--- src/rtl/mig_cmd_ctrl_pkg.sv ---
// Shared types and constants for the MIG command controller: FSM state
// encoding, MIG app_cmd codes and the request record popped from the
// apb2mig FIFO.
package mig_cmd_ctrl_pkg;

   localparam int MCC_ADDR_W     = 27;
   localparam int MCC_APB_DATA_W = 32;
   localparam int MCC_APP_DATA_W = 128;
   localparam int MCC_STRB_W     = MCC_APB_DATA_W / 8;
   localparam int MCC_LANES      = MCC_APP_DATA_W / MCC_APB_DATA_W;
   localparam int MCC_LANE_W     = $clog2(MCC_LANES);

   localparam logic [2:0] APP_CMD_WRITE = 3'b000;
   localparam logic [2:0] APP_CMD_READ  = 3'b001;

   typedef enum logic [2:0] {
      ST_IDLE,
      ST_WR,
      ST_RD_CMD,
      ST_RD_DATA,
      ST_RSP
   } state_e;

   typedef struct packed {
      logic                      write;
      logic [MCC_ADDR_W:0]       addr;
      logic [MCC_APB_DATA_W-1:0] wdata;
      logic [MCC_STRB_W-1:0]     strb;
   } mig_req_t;

   // 32-bit lane inside the 128-bit MIG word addressed by a byte address.
   function automatic logic [MCC_LANE_W-1:0] addr_lane(input logic [MCC_ADDR_W:0] addr);
      return addr[MCC_LANE_W+1:2];
   endfunction

endpackage

--- src/rtl/mig_cmd_ctrl_lane_sel.sv ---
// Lane steering between the 32-bit request side and the 128-bit MIG side:
// write data is replicated to every lane, the write mask enables only the
// strobed bytes of the selected lane, and read data is narrowed to one lane.
module mig_lane_sel #(
   parameter  int APB_DATA_W = 32,
   parameter  int APP_DATA_W = 128,
   localparam int LANES      = APP_DATA_W / APB_DATA_W,
   localparam int STRB_W     = APB_DATA_W / 8,
   localparam int APP_MASK_W = APP_DATA_W / 8,
   localparam int LANE_W     = $clog2(LANES)
) (
   input  logic [LANE_W-1:0]     wr_lane_i,
   input  logic [APB_DATA_W-1:0] wdata_i,
   input  logic [STRB_W-1:0]     strb_i,
   input  logic [LANE_W-1:0]     rd_lane_i,
   input  logic [APP_DATA_W-1:0] rd_data_i,
   output logic [APP_DATA_W-1:0] wdf_data_o,
   output logic [APP_MASK_W-1:0] wdf_mask_o,
   output logic [APB_DATA_W-1:0] rd_word_o
);

   logic [APB_DATA_W-1:0] rd_lanes [LANES];

   for (genvar gi = 0; gi < LANES; gi++) begin : g_lane
      assign wdf_data_o[gi*APB_DATA_W +: APB_DATA_W] = wdata_i;
      // Mask bit 1 means "do not write"; only the addressed lane is opened.
      assign wdf_mask_o[gi*STRB_W +: STRB_W] =
         (wr_lane_i == LANE_W'(gi)) ? ~strb_i : {STRB_W{1'b1}};
      assign rd_lanes[gi] = rd_data_i[gi*APB_DATA_W +: APB_DATA_W];
   end

   assign rd_word_o = rd_lanes[rd_lane_i];

endmodule

--- src/rtl/mig_cmd_ctrl.sv ---
// MIG command controller: pops one request from the apb2mig FIFO, issues a
// single-beat MIG write or read, and pushes read data into the mig2apb FIFO.
// Only one MIG transaction is outstanding at a time.
// Optional embedded assertions are compiled in with MIG_CMD_CTRL_SVA_EN.
module mig_cmd_ctrl
   import mig_cmd_ctrl_pkg::*;
#(
   parameter  int ADDR_W     = MCC_ADDR_W,
   parameter  int APB_DATA_W = MCC_APB_DATA_W,
   parameter  int APP_DATA_W = MCC_APP_DATA_W,
   localparam int APP_MASK_W = APP_DATA_W / 8,
   localparam int STRB_W     = APB_DATA_W / 8
) (
   input  logic                  ui_clk_i,
   input  logic                  ui_clk_sync_rst_i,
   input  logic                  init_calib_complete_i,
   input  logic                  req_empty_i,
   output logic                  req_rd_en_o,
   input  logic                  req_write_i,
   input  logic [ADDR_W:0]       req_addr_i,
   input  logic [APB_DATA_W-1:0] req_wdata_i,
   input  logic [STRB_W-1:0]     req_strb_i,
   input  logic                  rsp_full_i,
   output logic                  rsp_wr_en_o,
   output logic [APB_DATA_W-1:0] rsp_wdata_o,
   output logic [ADDR_W-1:0]     app_addr_o,
   output logic [2:0]            app_cmd_o,
   output logic                  app_en_o,
   input  logic                  app_rdy_i,
   output logic [APP_DATA_W-1:0] app_wdf_data_o,
   output logic [APP_MASK_W-1:0] app_wdf_mask_o,
   output logic                  app_wdf_wren_o,
   output logic                  app_wdf_end_o,
   input  logic                  app_wdf_rdy_i,
   input  logic [APP_DATA_W-1:0] app_rd_data_i,
   input  logic                  app_rd_data_valid_i
);

   state_e                state_q,     state_d;
   mig_req_t              req_q,       req_d;
   logic                  cmd_done_q,  cmd_done_d;
   logic                  wdf_done_q,  wdf_done_d;
   logic [APP_DATA_W-1:0] wdf_data_q,  wdf_data_d;
   logic [APP_MASK_W-1:0] wdf_mask_q,  wdf_mask_d;
   logic [APB_DATA_W-1:0] rsp_data_q,  rsp_data_d;

   mig_req_t              req_in;
   logic [APP_DATA_W-1:0] lane_wdf_data;
   logic [APP_MASK_W-1:0] lane_wdf_mask;
   logic [APB_DATA_W-1:0] lane_rd_word;
   logic                  cmd_acc;
   logic                  wdf_acc;
   logic                  unused_req_bits;

   assign req_in.write = req_write_i;
   assign req_in.addr  = req_addr_i;
   assign req_in.wdata = req_wdata_i;
   assign req_in.strb  = req_strb_i;

   // Write data/mask are built from the FIFO head at pop time and held in
   // registers; read lane selection uses the registered request address.
   mig_lane_sel #(
      .APB_DATA_W (APB_DATA_W),
      .APP_DATA_W (APP_DATA_W)
   ) u_lane_sel (
      .wr_lane_i  (addr_lane(req_in.addr)),
      .wdata_i    (req_in.wdata),
      .strb_i     (req_in.strb),
      .rd_lane_i  (addr_lane(req_q.addr)),
      .rd_data_i  (app_rd_data_i),
      .wdf_data_o (lane_wdf_data),
      .wdf_mask_o (lane_wdf_mask),
      .rd_word_o  (lane_rd_word)
   );

   // MIG addresses are in 16-bit column units, aligned to a BL8 burst.
   assign app_addr_o     = {req_q.addr[ADDR_W:4], 3'b000};
   assign app_wdf_data_o = wdf_data_q;
   assign app_wdf_mask_o = wdf_mask_q;
   assign rsp_wdata_o    = rsp_data_q;

   // Only the address, data and lane are consumed after the pop; the type
   // is carried in the FSM state and the strobes in the registered mask.
   assign unused_req_bits = ^{req_q.write, req_q.wdata, req_q.strb, req_q.addr[1:0]};

   assign cmd_acc = cmd_done_q | app_rdy_i;
   assign wdf_acc = wdf_done_q | app_wdf_rdy_i;

   // Next-state and output decode; FIFO pop/push are suppressed in reset.
   always_comb begin
      state_d        = state_q;
      req_d          = req_q;
      cmd_done_d     = cmd_done_q;
      wdf_done_d     = wdf_done_q;
      wdf_data_d     = wdf_data_q;
      wdf_mask_d     = wdf_mask_q;
      rsp_data_d     = rsp_data_q;
      req_rd_en_o    = 1'b0;
      rsp_wr_en_o    = 1'b0;
      app_en_o       = 1'b0;
      app_cmd_o      = APP_CMD_WRITE;
      app_wdf_wren_o = 1'b0;
      app_wdf_end_o  = 1'b0;

      case (state_q)
         ST_IDLE: begin
            if (init_calib_complete_i && !req_empty_i && !ui_clk_sync_rst_i) begin
               req_rd_en_o = 1'b1;
               req_d       = req_in;
               wdf_data_d  = lane_wdf_data;
               wdf_mask_d  = lane_wdf_mask;
               cmd_done_d  = 1'b0;
               wdf_done_d  = 1'b0;
               state_d     = req_write_i ? ST_WR : ST_RD_CMD;
            end
         end
         ST_WR: begin
            // Command and write-data channels handshake independently.
            app_en_o       = !cmd_done_q;
            app_cmd_o      = APP_CMD_WRITE;
            app_wdf_wren_o = !wdf_done_q;
            app_wdf_end_o  = !wdf_done_q;
            if (cmd_acc && wdf_acc) begin
               cmd_done_d = 1'b0;
               wdf_done_d = 1'b0;
               state_d    = ST_IDLE;
            end else begin
               cmd_done_d = cmd_acc;
               wdf_done_d = wdf_acc;
            end
         end
         ST_RD_CMD: begin
            app_en_o  = 1'b1;
            app_cmd_o = APP_CMD_READ;
            if (app_rdy_i) begin
               state_d = ST_RD_DATA;
            end
         end
         ST_RD_DATA: begin
            if (app_rd_data_valid_i) begin
               rsp_data_d = lane_rd_word;
               state_d    = ST_RSP;
            end
         end
         ST_RSP: begin
            // Response data is held until the FIFO has room.
            if (!rsp_full_i && !ui_clk_sync_rst_i) begin
               rsp_wr_en_o = 1'b1;
               state_d     = ST_IDLE;
            end
         end
         default: begin
            state_d = ST_IDLE;
         end
      endcase
   end

   // State and data registers with synchronous reset.
   always_ff @(posedge ui_clk_i) begin
      if (ui_clk_sync_rst_i) begin
         state_q    <= ST_IDLE;
         req_q      <= '0;
         cmd_done_q <= 1'b0;
         wdf_done_q <= 1'b0;
         wdf_data_q <= '0;
         wdf_mask_q <= '0;
         rsp_data_q <= '0;
      end else begin
         state_q    <= state_d;
         req_q      <= req_d;
         cmd_done_q <= cmd_done_d;
         wdf_done_q <= wdf_done_d;
         wdf_data_q <= wdf_data_d;
         wdf_mask_q <= wdf_mask_d;
         rsp_data_q <= rsp_data_d;
      end
   end

`ifdef MIG_CMD_CTRL_SVA_EN
   a_app_en_hold: assert property (@(posedge ui_clk_i) disable iff (ui_clk_sync_rst_i)
      app_en_o && !app_rdy_i |=> app_en_o && $stable(app_addr_o) && $stable(app_cmd_o));

   a_wdf_wren_hold: assert property (@(posedge ui_clk_i) disable iff (ui_clk_sync_rst_i)
      app_wdf_wren_o && !app_wdf_rdy_i |=> app_wdf_wren_o);

   a_no_push_full: assert property (@(posedge ui_clk_i) disable iff (ui_clk_sync_rst_i)
      !(rsp_wr_en_o && rsp_full_i));

   a_no_pop_empty: assert property (@(posedge ui_clk_i) disable iff (ui_clk_sync_rst_i)
      !(req_rd_en_o && req_empty_i));

   a_no_stray_rd_data: assert property (@(posedge ui_clk_i) disable iff (ui_clk_sync_rst_i)
      app_rd_data_valid_i |-> state_q == ST_RD_DATA)
      else $error("mig_cmd_ctrl: app_rd_data_valid_i outside RD_DATA");
`endif

endmodule

--- config.mk ---
export PLATFORM = ihp-sg13g2
export DESIGN_NAME = mig_cmd_ctrl
export DESIGN_NICKNAME = d
export VERILOG_FILES = /design/src/rtl/mig_cmd_ctrl_pkg.sv /design/src/rtl/mig_cmd_ctrl_lane_sel.sv /design/src/rtl/mig_cmd_ctrl.sv
export SDC_FILE = /design/constraint.sdc
export NUM_CORES = 1
export LEC_CHECK = 0
export ABC_CLOCK_PERIOD_IN_PS = 900
export BUFFER_PORTS_ARGS = -buffer_cell sg13g2_buf_2
export CORE_AREA = 24 24 190 193
export CTS_BUF_LIST = sg13g2_buf_8
export DETAILED_ROUTE_END_ITERATION = 8
export DIE_AREA = 0 0 214 217
export PLACE_DENSITY = 0.74
export RECOVER_POWER = 100
export SYNTH_ARGS = -nofsm -noshare
export SYNTH_HDL_FRONTEND = slang
export SYNTH_SLANG_ARGS = --single-unit
--- constraint.sdc ---
create_clock -name ui_clk_i -period 0.9 [get_ports ui_clk_i]
set_input_delay 0.09 -clock ui_clk_i [delete_from_list [all_inputs] [get_ports ui_clk_i]]
set_output_delay 0.09 -clock ui_clk_i [all_outputs]
set_load 0.02 [all_outputs]
==> flow_summary.ini, run 1 <==
[run_status]
status = finished, violations left
violations = max-fanout violations, negative setup slack

[floorplan]
die_width_um = 214
start_util = 0.4142
ioPinCount = 412
rows = 44
core_area_mm2 = 0.02754
die_area_mm2 = 0.04644
nWellTaps = 0
die_h_um = 217

[timing]
period_share = 1.268
slew_violations = 0
skew_ps = 4.335
hold_slack_ps = 20.00
rsz0062_at_grt = true
max-slew-margin-rel = 0.9244
min_period_ps = 1141
setup_violations = 116
hold_viol_final = 0
fanout_violations = 1
tns_ps = -19480
fin_ws_ps = -241.2
max_freq_mhz = 876.3
worstMarginPinSlew_ps = 189.4

[setup_path]
critPathLaunch = state_q[0]
cp_max_fo = 7
r2r_start = state_q[0]
rrSetupSlack_ps = -240
critPathArrivalTime_ps = 1250
cp.required_ps = 1010
worstSetupPathType = reg2reg
end_kind = flop
start_kind = flop

[yosys]
synth.area.top_cells = dfrbpq_1 48%, mux4_1 11%, buf_1 8.9%
yosys-mux-area-fraction = 0.1069
synth_cell_type_count = 28
yosysTopAreaCell = dfrbpq_1
synth-compound-area-share = 0.09447
synth-xor-area-share = 0
yosysTopAreaCellShare = 0.4767
yosys.area_share.simple = 0.1785
yosysWarnings = 1
synth_cells = 652
synth_area_per_cell_um2 = 17.50
syn-cell-area_mm2 = 0.01141
yosysSeqAreaShare = 0.4767
synth_comb_area_leader = simple AND/OR/NAND/NOR gates
ys_ff_latch = 111

[worst_hold_path]
hold_class = in2reg
hold_start = req_addr_i[6]

[layout]
area_growth_syn_to_layout_pct = 55.80
drive_gt1_frac = 0.3207
fillCellCount = 1453
diodes = 0
layout.nets = 1359

[global_routing]
grt-ovfl-total = 0
antenna_found_initial = 0
grt_max_degree = 17
grt_pass1_vias = 6222
grt_pass1_wl_um = 48730
track_usage = 0.09575

[clock_network]
cts.reportedPaths.clkPinSlew_ps = 40
clock-root-buffer = buf_8
clock-sinks = 111
worstSkewPairLatency_ps = 230
cts_buffer_depth = 2
cts_buffers = 17
cts_max_level = 4
cts_tree = built

[placed_design]
dpl.hpwl_um = 28260
gp_congestion = 0.6660
port_buffers = 404

[route]
drc = 0
drt-pass1-iter-count = 4
viasPerCell = 5.030
drt_iter0_drc = 334
wl_metal2_um = 19080
ant_nets = 0
wire_per_inst_um = 30.63
top_layer = Metal4
routed_wl_um = 35440
dr_wl_metal3_um = 15800
vias = 5820
metal4_length_um = 565

[power_and_ir_drop]
peakVddDrop_v = 0.008756
leakagePower_uw = 0.7633
power.density_mw_per_mm2 = 690.3

[job]
maxCapViolCount = 0
metrics by stage:
stage / setup slack [ps] / cells / total power [uW] / cell area, um^2 / util
after floorplan: -90.79 / 766 / 8428 / 12280 / -
after global placement: -242.4 / 1083 / 9270 / 15600 / 0.5665
after detailed placement: -262.1 / 1083 / 9300 / 15600 / 0.5665
after CTS: -211.3 / 1144 / 12280 / 17590 / 0.6386
after global routing: -289.6 / 1157 / 12690 / 17770 / 0.6453
final: -241.2 / 1157 / 12270 / 17770 / 0.6453
registers in the layout, summed over array words and instances, names as in the netlist:
signal / cells
app_addr_o: 24
app_wdf_data_o: 32
app_wdf_mask_o: 16
cmd_done_q: 1
req_q: 2
rsp_wdata_o: 32
state_q: 3
wdf_done_q: 1
synth_stat cells:
| cell type | number |
|---|---|
| or2_1 | 3 |
| buf_1 | 140 |
| nor3_1 | 15 |
| a21o_1 | 34 |
| and2_1 | 36 |
| tiehi | 1 |
| nor3_2 | 4 |
| o21ai_1 | 61 |
| mux4_1 | 32 |
| and3_1 | 12 |
| a21oi_2 | 1 |
| nand2_1 | 63 |
| buf_2 | 7 |
| nor2b_1 | 10 |
| buf_8 | 20 |
| nor2_1 | 20 |
| tielo | 1 |
| inv_4 | 1 |
| nor2_2 | 3 |
| buf_4 | 3 |
| nand2b_1 | 58 |
| a221oi_1 | 2 |
| inv_1 | 3 |
| and4_1 | 4 |
| a21oi_1 | 3 |
| a22oi_1 | 2 |
| nand3_1 | 2 |
| dfrbpq_1 | 111 |
report_power, final:
part	total, uW	internal, uW	switching [uW]
Sequential	7140	7010	132
Clock	2570	1380	1190
Combinational	2560	1380	1180
area by class of cell:
cell class / count / area (um^2) / area share
timing repair buffer: 543 / 6456 / 0.3632
tie: 116 / 841.9 / 0.04737
inverter: 4 / 32.66 / 0.001838
multi-input combinational: 365 / 4592 / 0.2584
clock inverter: 1 / 5.443 / 0.0003063
clock buffer: 17 / 401.0 / 0.02256
sequential: 111 / 5443 / 0.3063
path summary, 6_finish.rpt:
kind,endpoint,cells after the start
hold reg to reg,app_addr_o[5],2
setup reg to reg,app_wdf_mask_o[15],9
hold / removal,app_addr_o[5],3
setup / recovery,app_wdf_mask_o[15],9
placed cells by master, fill, tap and decap left out, types with 16 or more instances in the layout:
master         synthesis  routed
nor2_1                20      20
nand2_2                0      47
nand2b_1              58      58
dfrbpq_1             111     108
nand2_1               63      16
buf_2                  7     207
buf_1                140     235
and2_1                36      34
buf_16                 0      33
o21ai_1               61      61
mux4_1                32      32
dlygate4sd3_1          0      29
a21o_1                34      34
tiehi                  1     111
buf_8                 20      54
layer usage:
metal / GRT usage / vias to the layer above
Metal5: 0 / -
Metal4: 0.001128 / 0
Metal3: 0.1552 / 78
Metal2: 0.2343 / 2658
Metal1: - / 3084
cell families after synthesis:
group,after synthesis
multiplexers,32
flip-flops,111
AND/OR/NAND/NOR,230
buffers and inverters,174
AO/OA/AOI/OAI,103
other,2
repair_timing:
item | CTS | global route
pin swaps | 57 | 18
resized for setup | 116 | 59
endpoints found under the setup margin | 111 | 116
setup buffers | 25 | 20
hold buffers | 25 | 4
endpoints found under the hold margin | 25 | 4
critical path, stage by stage, from the launching register on:
cell and delay [ps]:
dfrbpq_2 190, buf_1 80, nor2_2 70, nand3_1 150
inv_4 70, buf_8 90, buf_16 90, buf_16 70
and4_1 160, nor3_2 40
Note: power is estimated with default switching activity, not from simulation.
==> run 2: changes to the inputs <==
--- a/config.mk
+++ b/config.mk
@@ -13,6 +13,7 @@
 export DIE_AREA = 0 0 214 217
 export PLACE_DENSITY = 0.74
 export RECOVER_POWER = 100
+export REMOVE_ABC_BUFFERS = 1
 export SYNTH_ARGS = -nofsm -noshare
 export SYNTH_HDL_FRONTEND = slang
 export SYNTH_SLANG_ARGS = --single-unit
==> flow_summary.ini, run 2 (synthesis gave the netlist of run 1 again) <==
[placed_design]
dpl_cell_area_mm2 = 0.01548
place_ws_ps = -403.8
dpl.hpwl_um = 28980
port_buffers = 404
gp_congestion = 0.6702

[floorplan]
die_h_um = 217
ioPinCount = 412
die_area_mm2 = 0.04644
core_area_mm2 = 0.02754
die_width_um = 214
rows = 44
start_util = 0.4142
nWellTaps = 0

[route]
drt_iter0_drc = 333
routed_wl_um = 36810
wire_per_inst_um = 31.41
ant_nets = 0
viasPerCell = 5.015
drc = 0
vias = 5878
drt-pass1-iter-count = 4

[timing]
slew_violations = 0
worstMarginPinSlew_ps = 179.3
setup_violations = 116
tns_ps = -12050
fin_ws_ps = -189.1
period_share = 1.210
max_freq_mhz = 918.2
hold_slack_ps = 15.51
skew_ps = 4.474
hold_viol_final = 0
max-slew-margin-rel = 0.9285
rsz0062_at_grt = true
min_period_ps = 1089
fanout_violations = 1

[clock_network]
cts_max_level = 4
cts_buffers = 17
clock-sinks = 111
cts.reportedPaths.clkPinSlew_ps = 30
worstSkewPairLatency_ps = 240
clock-root-buffer = buf_8
cts_tree = built
cts_buffer_depth = 2

[global_routing]
antenna_found_initial = 0
track_usage = 0.09744
grt_pass1_vias = 6158
grt_max_degree = 17
grt_pass1_wl_um = 49330
grt-ovfl-total = 0

[layout]
area_growth_syn_to_layout_pct = 59.11
drive_gt1_frac = 0.3336
final_area_mm2 = 0.01815
mostFrequentLayoutCells = 236 x buf_1, 214 x buf_2, 111 x tiehi, 108 x dfrbpq_1, 61 x o21ai_1
diodes = 0
layout.nets = 1374
final_common_cell = buf_1

[setup_path]
critPathArrivalTime_ps = 1000
cp.required_ps = 810
cp_max_fo = 3
end_kind = primary output
start_kind = flop
rrSetupSlack_ps = -190
worstSetupPathType = reg2out

[run_status]
violations = max-fanout violations, negative setup slack
status = finished, violations left

[job]
maxCapViolCount = 0

[power_and_ir_drop]
peakVddDrop_v = 0.008557
power.density_mw_per_mm2 = 675.9
leakagePower_uw = 0.7660

[worst_hold_path]
hold_class = in2reg
-- run 2: changes by cell type in the layout (fill, tap and decap cells not counted), moves of 4 or more --
cell	change
nand2_1	-10
nand2_2	+10
buf_16	+7
buf_2	+7
buf_8	-6
dlygate4sd3_1	+6
nor2_1	-4
nor2_2	+4
-- run 2: where the power goes --
group / switching, uW / internal (uW) / total [uW]
registers: 140 / 7010 / 7150
logic: 1200 / 1390 / 2590
clock network: 1140 / 1380 / 2530
-- run 2: what timing repair did --
item	4_1_cts	5_1_grt
hold buffers	29	6
endpoints found under the setup margin	112	116
setup buffers	27	15
gates resized for setup	113	95
endpoints found under the hold margin	29	6
pin swaps	21	41
-- run 2: area by class of cell --
class                   count  area, um^2
flip-flops and latches    111        5443
clock inverters             1       5.443
tie cells                 116       841.9
fillers                  1349        9393
inverters                   4       29.03
multi-input cells         365        4629
clock buffers              17       401.0
repair buffers            558        6800
-- run 2: worst max-delay path, cell delays in order (launching register included) --
cell and delay, ps:
dfrbpq_2 200, buf_8 80, buf_16 70, nor3_2 110, nor2b_2 190, buf_8 110
-- run 2: path summary, 6_finish.rpt --
path             startpoint                  end  cells past startpoint
max              state_q[2]        app_wdf_end_o                      5
min          req_addr_i[14]       app_addr_o[13]                      3
max reg2reg      state_q[2]  app_wdf_data_o[116]                      9
min reg2reg   app_addr_o[8]        app_addr_o[8]                      2
-- run 2: routing by layer --
metal,up-vias,routed length [um],part of all wire,track usage
Metal5,-,0,0,0
Metal4,0,519,0.014,0.001786
Metal3,103,18320,0.50,0.1763
Metal2,2660,17970,0.49,0.2147
Metal1,3115,-,-,-
-- run 2: stage by stage --
stage          utilization  total power, uW  instances
6_report            0.6590            12270       1172
5_1_grt             0.6590            12670       1172
4_1_cts             0.6374            12180       1164
3_5_place_dp        0.5620             9256       1092
3_3_place_gp        0.5612             9224       1089
2_1_floorplan            -             8160        596
==> run 3: changes to the inputs <==
--- a/config.mk
+++ b/config.mk
@@ -12,7 +12,6 @@
 export DETAILED_ROUTE_END_ITERATION = 8
 export DIE_AREA = 0 0 214 217
 export PLACE_DENSITY = 0.74
-export RECOVER_POWER = 100
 export REMOVE_ABC_BUFFERS = 1
 export SYNTH_ARGS = -nofsm -noshare
 export SYNTH_HDL_FRONTEND = slang
==> flow_summary.ini, run 3 (synthesis gave the netlist of run 1 again) <==
[run_status]
status = finished, violations left
violations = max-fanout violations, negative setup slack

[worst_hold_path]
hold_class = in2reg

[setup_path]
worstSetupPathType = reg2reg
max_stage_delay_ps = 200
cp_max_fo = 4
critPathCapture = app_wdf_data_o[116]
crit_path_cell_trace = nor2_2 -> nand3_1 -> inv_4 -> buf_16 -> buf_16 -> buf_1 -> buf_1 -> nand2_1 -> o21ai_1
critPathTopFamily = buffers and inverters
critPathArrivalTime_ps = 1200
cp.depth = 9
r2r_start = state_q[2]
r2r_cells = 9
rrSetupSlack_ps = -190
critPathSlowestCell = dfrbpq_2
start_kind = flop
critPathBufInv = 5
end_kind = flop
cp.required_ps = 1010
r2r_end = app_wdf_data_o[116]
critPathLaunch = state_q[2]

[layout]
final_common_cell = buf_2
diodes = 0
final_util = 0.6721
fillCellCount = 1198
area_growth_syn_to_layout_pct = 62.29
layout.nets = 1374
final_area_mm2 = 0.01851
final_cells = 1172
drive_gt1_frac = 0.5043
mostFrequentLayoutCells = 414 x buf_2, 111 x tiehi, 108 x dfrbpq_1, 61 x o21ai_1, 58 x nand2b_1

[floorplan]
start_util = 0.4142
core_area_mm2 = 0.02754
die_area_mm2 = 0.04644
die_width_um = 214
nWellTaps = 0
die_h_um = 217
ioPinCount = 412
rows = 44

[power_and_ir_drop]
peakVddDrop_v = 0.008538
p_clk_frac = 0.204
finalPower_uw = 12380
p_comb_frac = 0.218
power.internal_uw = 9884
switching_share = 0.2014
power_switching_uw = 2493
leakagePower_uw = 0.7788
power.density_mw_per_mm2 = 668.6
sequentialPowerShare = 0.578

[timing]
skew_ps = 4.632
fanout_violations = 1
fin_ws_ps = -190.0
worstMarginPinSlew_ps = 181.4
period_share = 1.211
rsz0062_at_grt = true
setup_violations = 116
hold_viol_final = 0
min_period_ps = 1090
slew_violations = 0
max-slew-margin-rel = 0.9276
max_freq_mhz = 917.4

[route]
dr_wl_metal3_um = 18300
drc = 0
drt_iter0_drc = 308
wire_per_inst_um = 31.45
viasPerCell = 5.032
wl_metal2_um = 18080
metal4_length_um = 478
ant_nets = 0
vias = 5898
drt-pass1-iter-count = 4
routed_wl_um = 36860

[clock_network]
clock-root-buffer = buf_8
cts.reportedPaths.clkPinSlew_ps = 30
cts_tree = built
worstSkewPairLatency_ps = 240
clock-sinks = 111
cts_buffers = 17
cts_buffer_depth = 2
cts_max_level = 4

[global_routing]
track_usage = 0.09744
grt_pass1_vias = 6158
grt_pass1_wl_um = 49330
grt-ovfl-total = 0
antenna_found_initial = 0
grt_max_degree = 17

[placed_design]
gp_congestion = 0.6702
port_buffers = 404
post-place-cells = 1092
dpl.hpwl_um = 28980
dpl_cell_area_mm2 = 0.01548

[job]
maxCapViolCount = 0
## run 3: worst min-delay path by stage
stage / start / endpoint / slack (ps) / cells after the start
CTS: req_wdata_i[18] / app_wdf_data_o[114] / 0.3 / 3
floorplan: ui_clk_sync_rst_i / state_q[2] / 140 / 1
finish: req_wdata_i[29] / app_wdf_data_o[125] / 20 / 3
global route: req_wdata_i[29] / app_wdf_data_o[125] / -6 / 3
global placement: req_wdata_i[26] / app_wdf_data_o[122] / 250 / 3
detailed placement: req_wdata_i[15] / app_wdf_data_o[111] / 250 / 3
## run 3: routing by layer
metal / part of all wire / vias to the layer above / GRT usage
Metal3: 0.50 / 99 / 0.1763
Metal1: - / 3119 / -
Metal4: 0.013 / 0 / 0.001786
Metal2: 0.49 / 2680 / 0.2147
Metal5: 0 / - / 0
## run 3: timing repair
item                       4_1_cts  5_1_grt
resized for setup              113       95
gates cloned                     0        0
hold buffers                    29        6
pin swaps                       21       41
setup endpoints to repair      112      116
hold endpoints to repair        29        6
setup buffers                   27       15
## run 3: power groups by stage
stage          combinational (uW)  sequential [uW]  clock, uW
2_1_floorplan                 630             7530          0
3_3_place_gp                 2020             7200          0
3_5_place_dp                 2050             7210          0
4_1_cts                      2430             7140       2600
5_1_grt                      2840             7170       2760
6_report                     2690             7150       2530
## run 3: worst register-to-register path, stage delays in order, from the launching register on
cell      delay, ps
dfrbpq_2        200
nor2_2           60
nand3_1         160
inv_4           100
buf_16          100
buf_16           70
buf_1           100
buf_1            80
nand2_1          60
o21ai_1          40
## run 3: layout make-up
cell class / instances / area [um^2] / area share
timing repair buffer: 558 / 7163 / 0.3869
sequential: 111 / 5443 / 0.2940
multi-input combinational: 365 / 4629 / 0.2500
tie: 116 / 841.9 / 0.04548
clock buffer: 17 / 401.0 / 0.02166
inverter: 4 / 29.03 / 0.001568
clock inverter: 1 / 5.443 / 0.0002940
## run 3: stage by stage
stage | worst slack, ps | TNS (ps) | hold WS (ps)
2_1_floorplan | -809.1 | -52460 | 142.7
3_3_place_gp | -156.8 | -10820 | 249.6
3_5_place_dp | -403.8 | -19870 | 251.5
4_1_cts | -219.9 | -13920 | 0.2834
5_1_grt | -277.3 | -20160 | -5.768
6_report | -190.0 | -12050 | 15.63
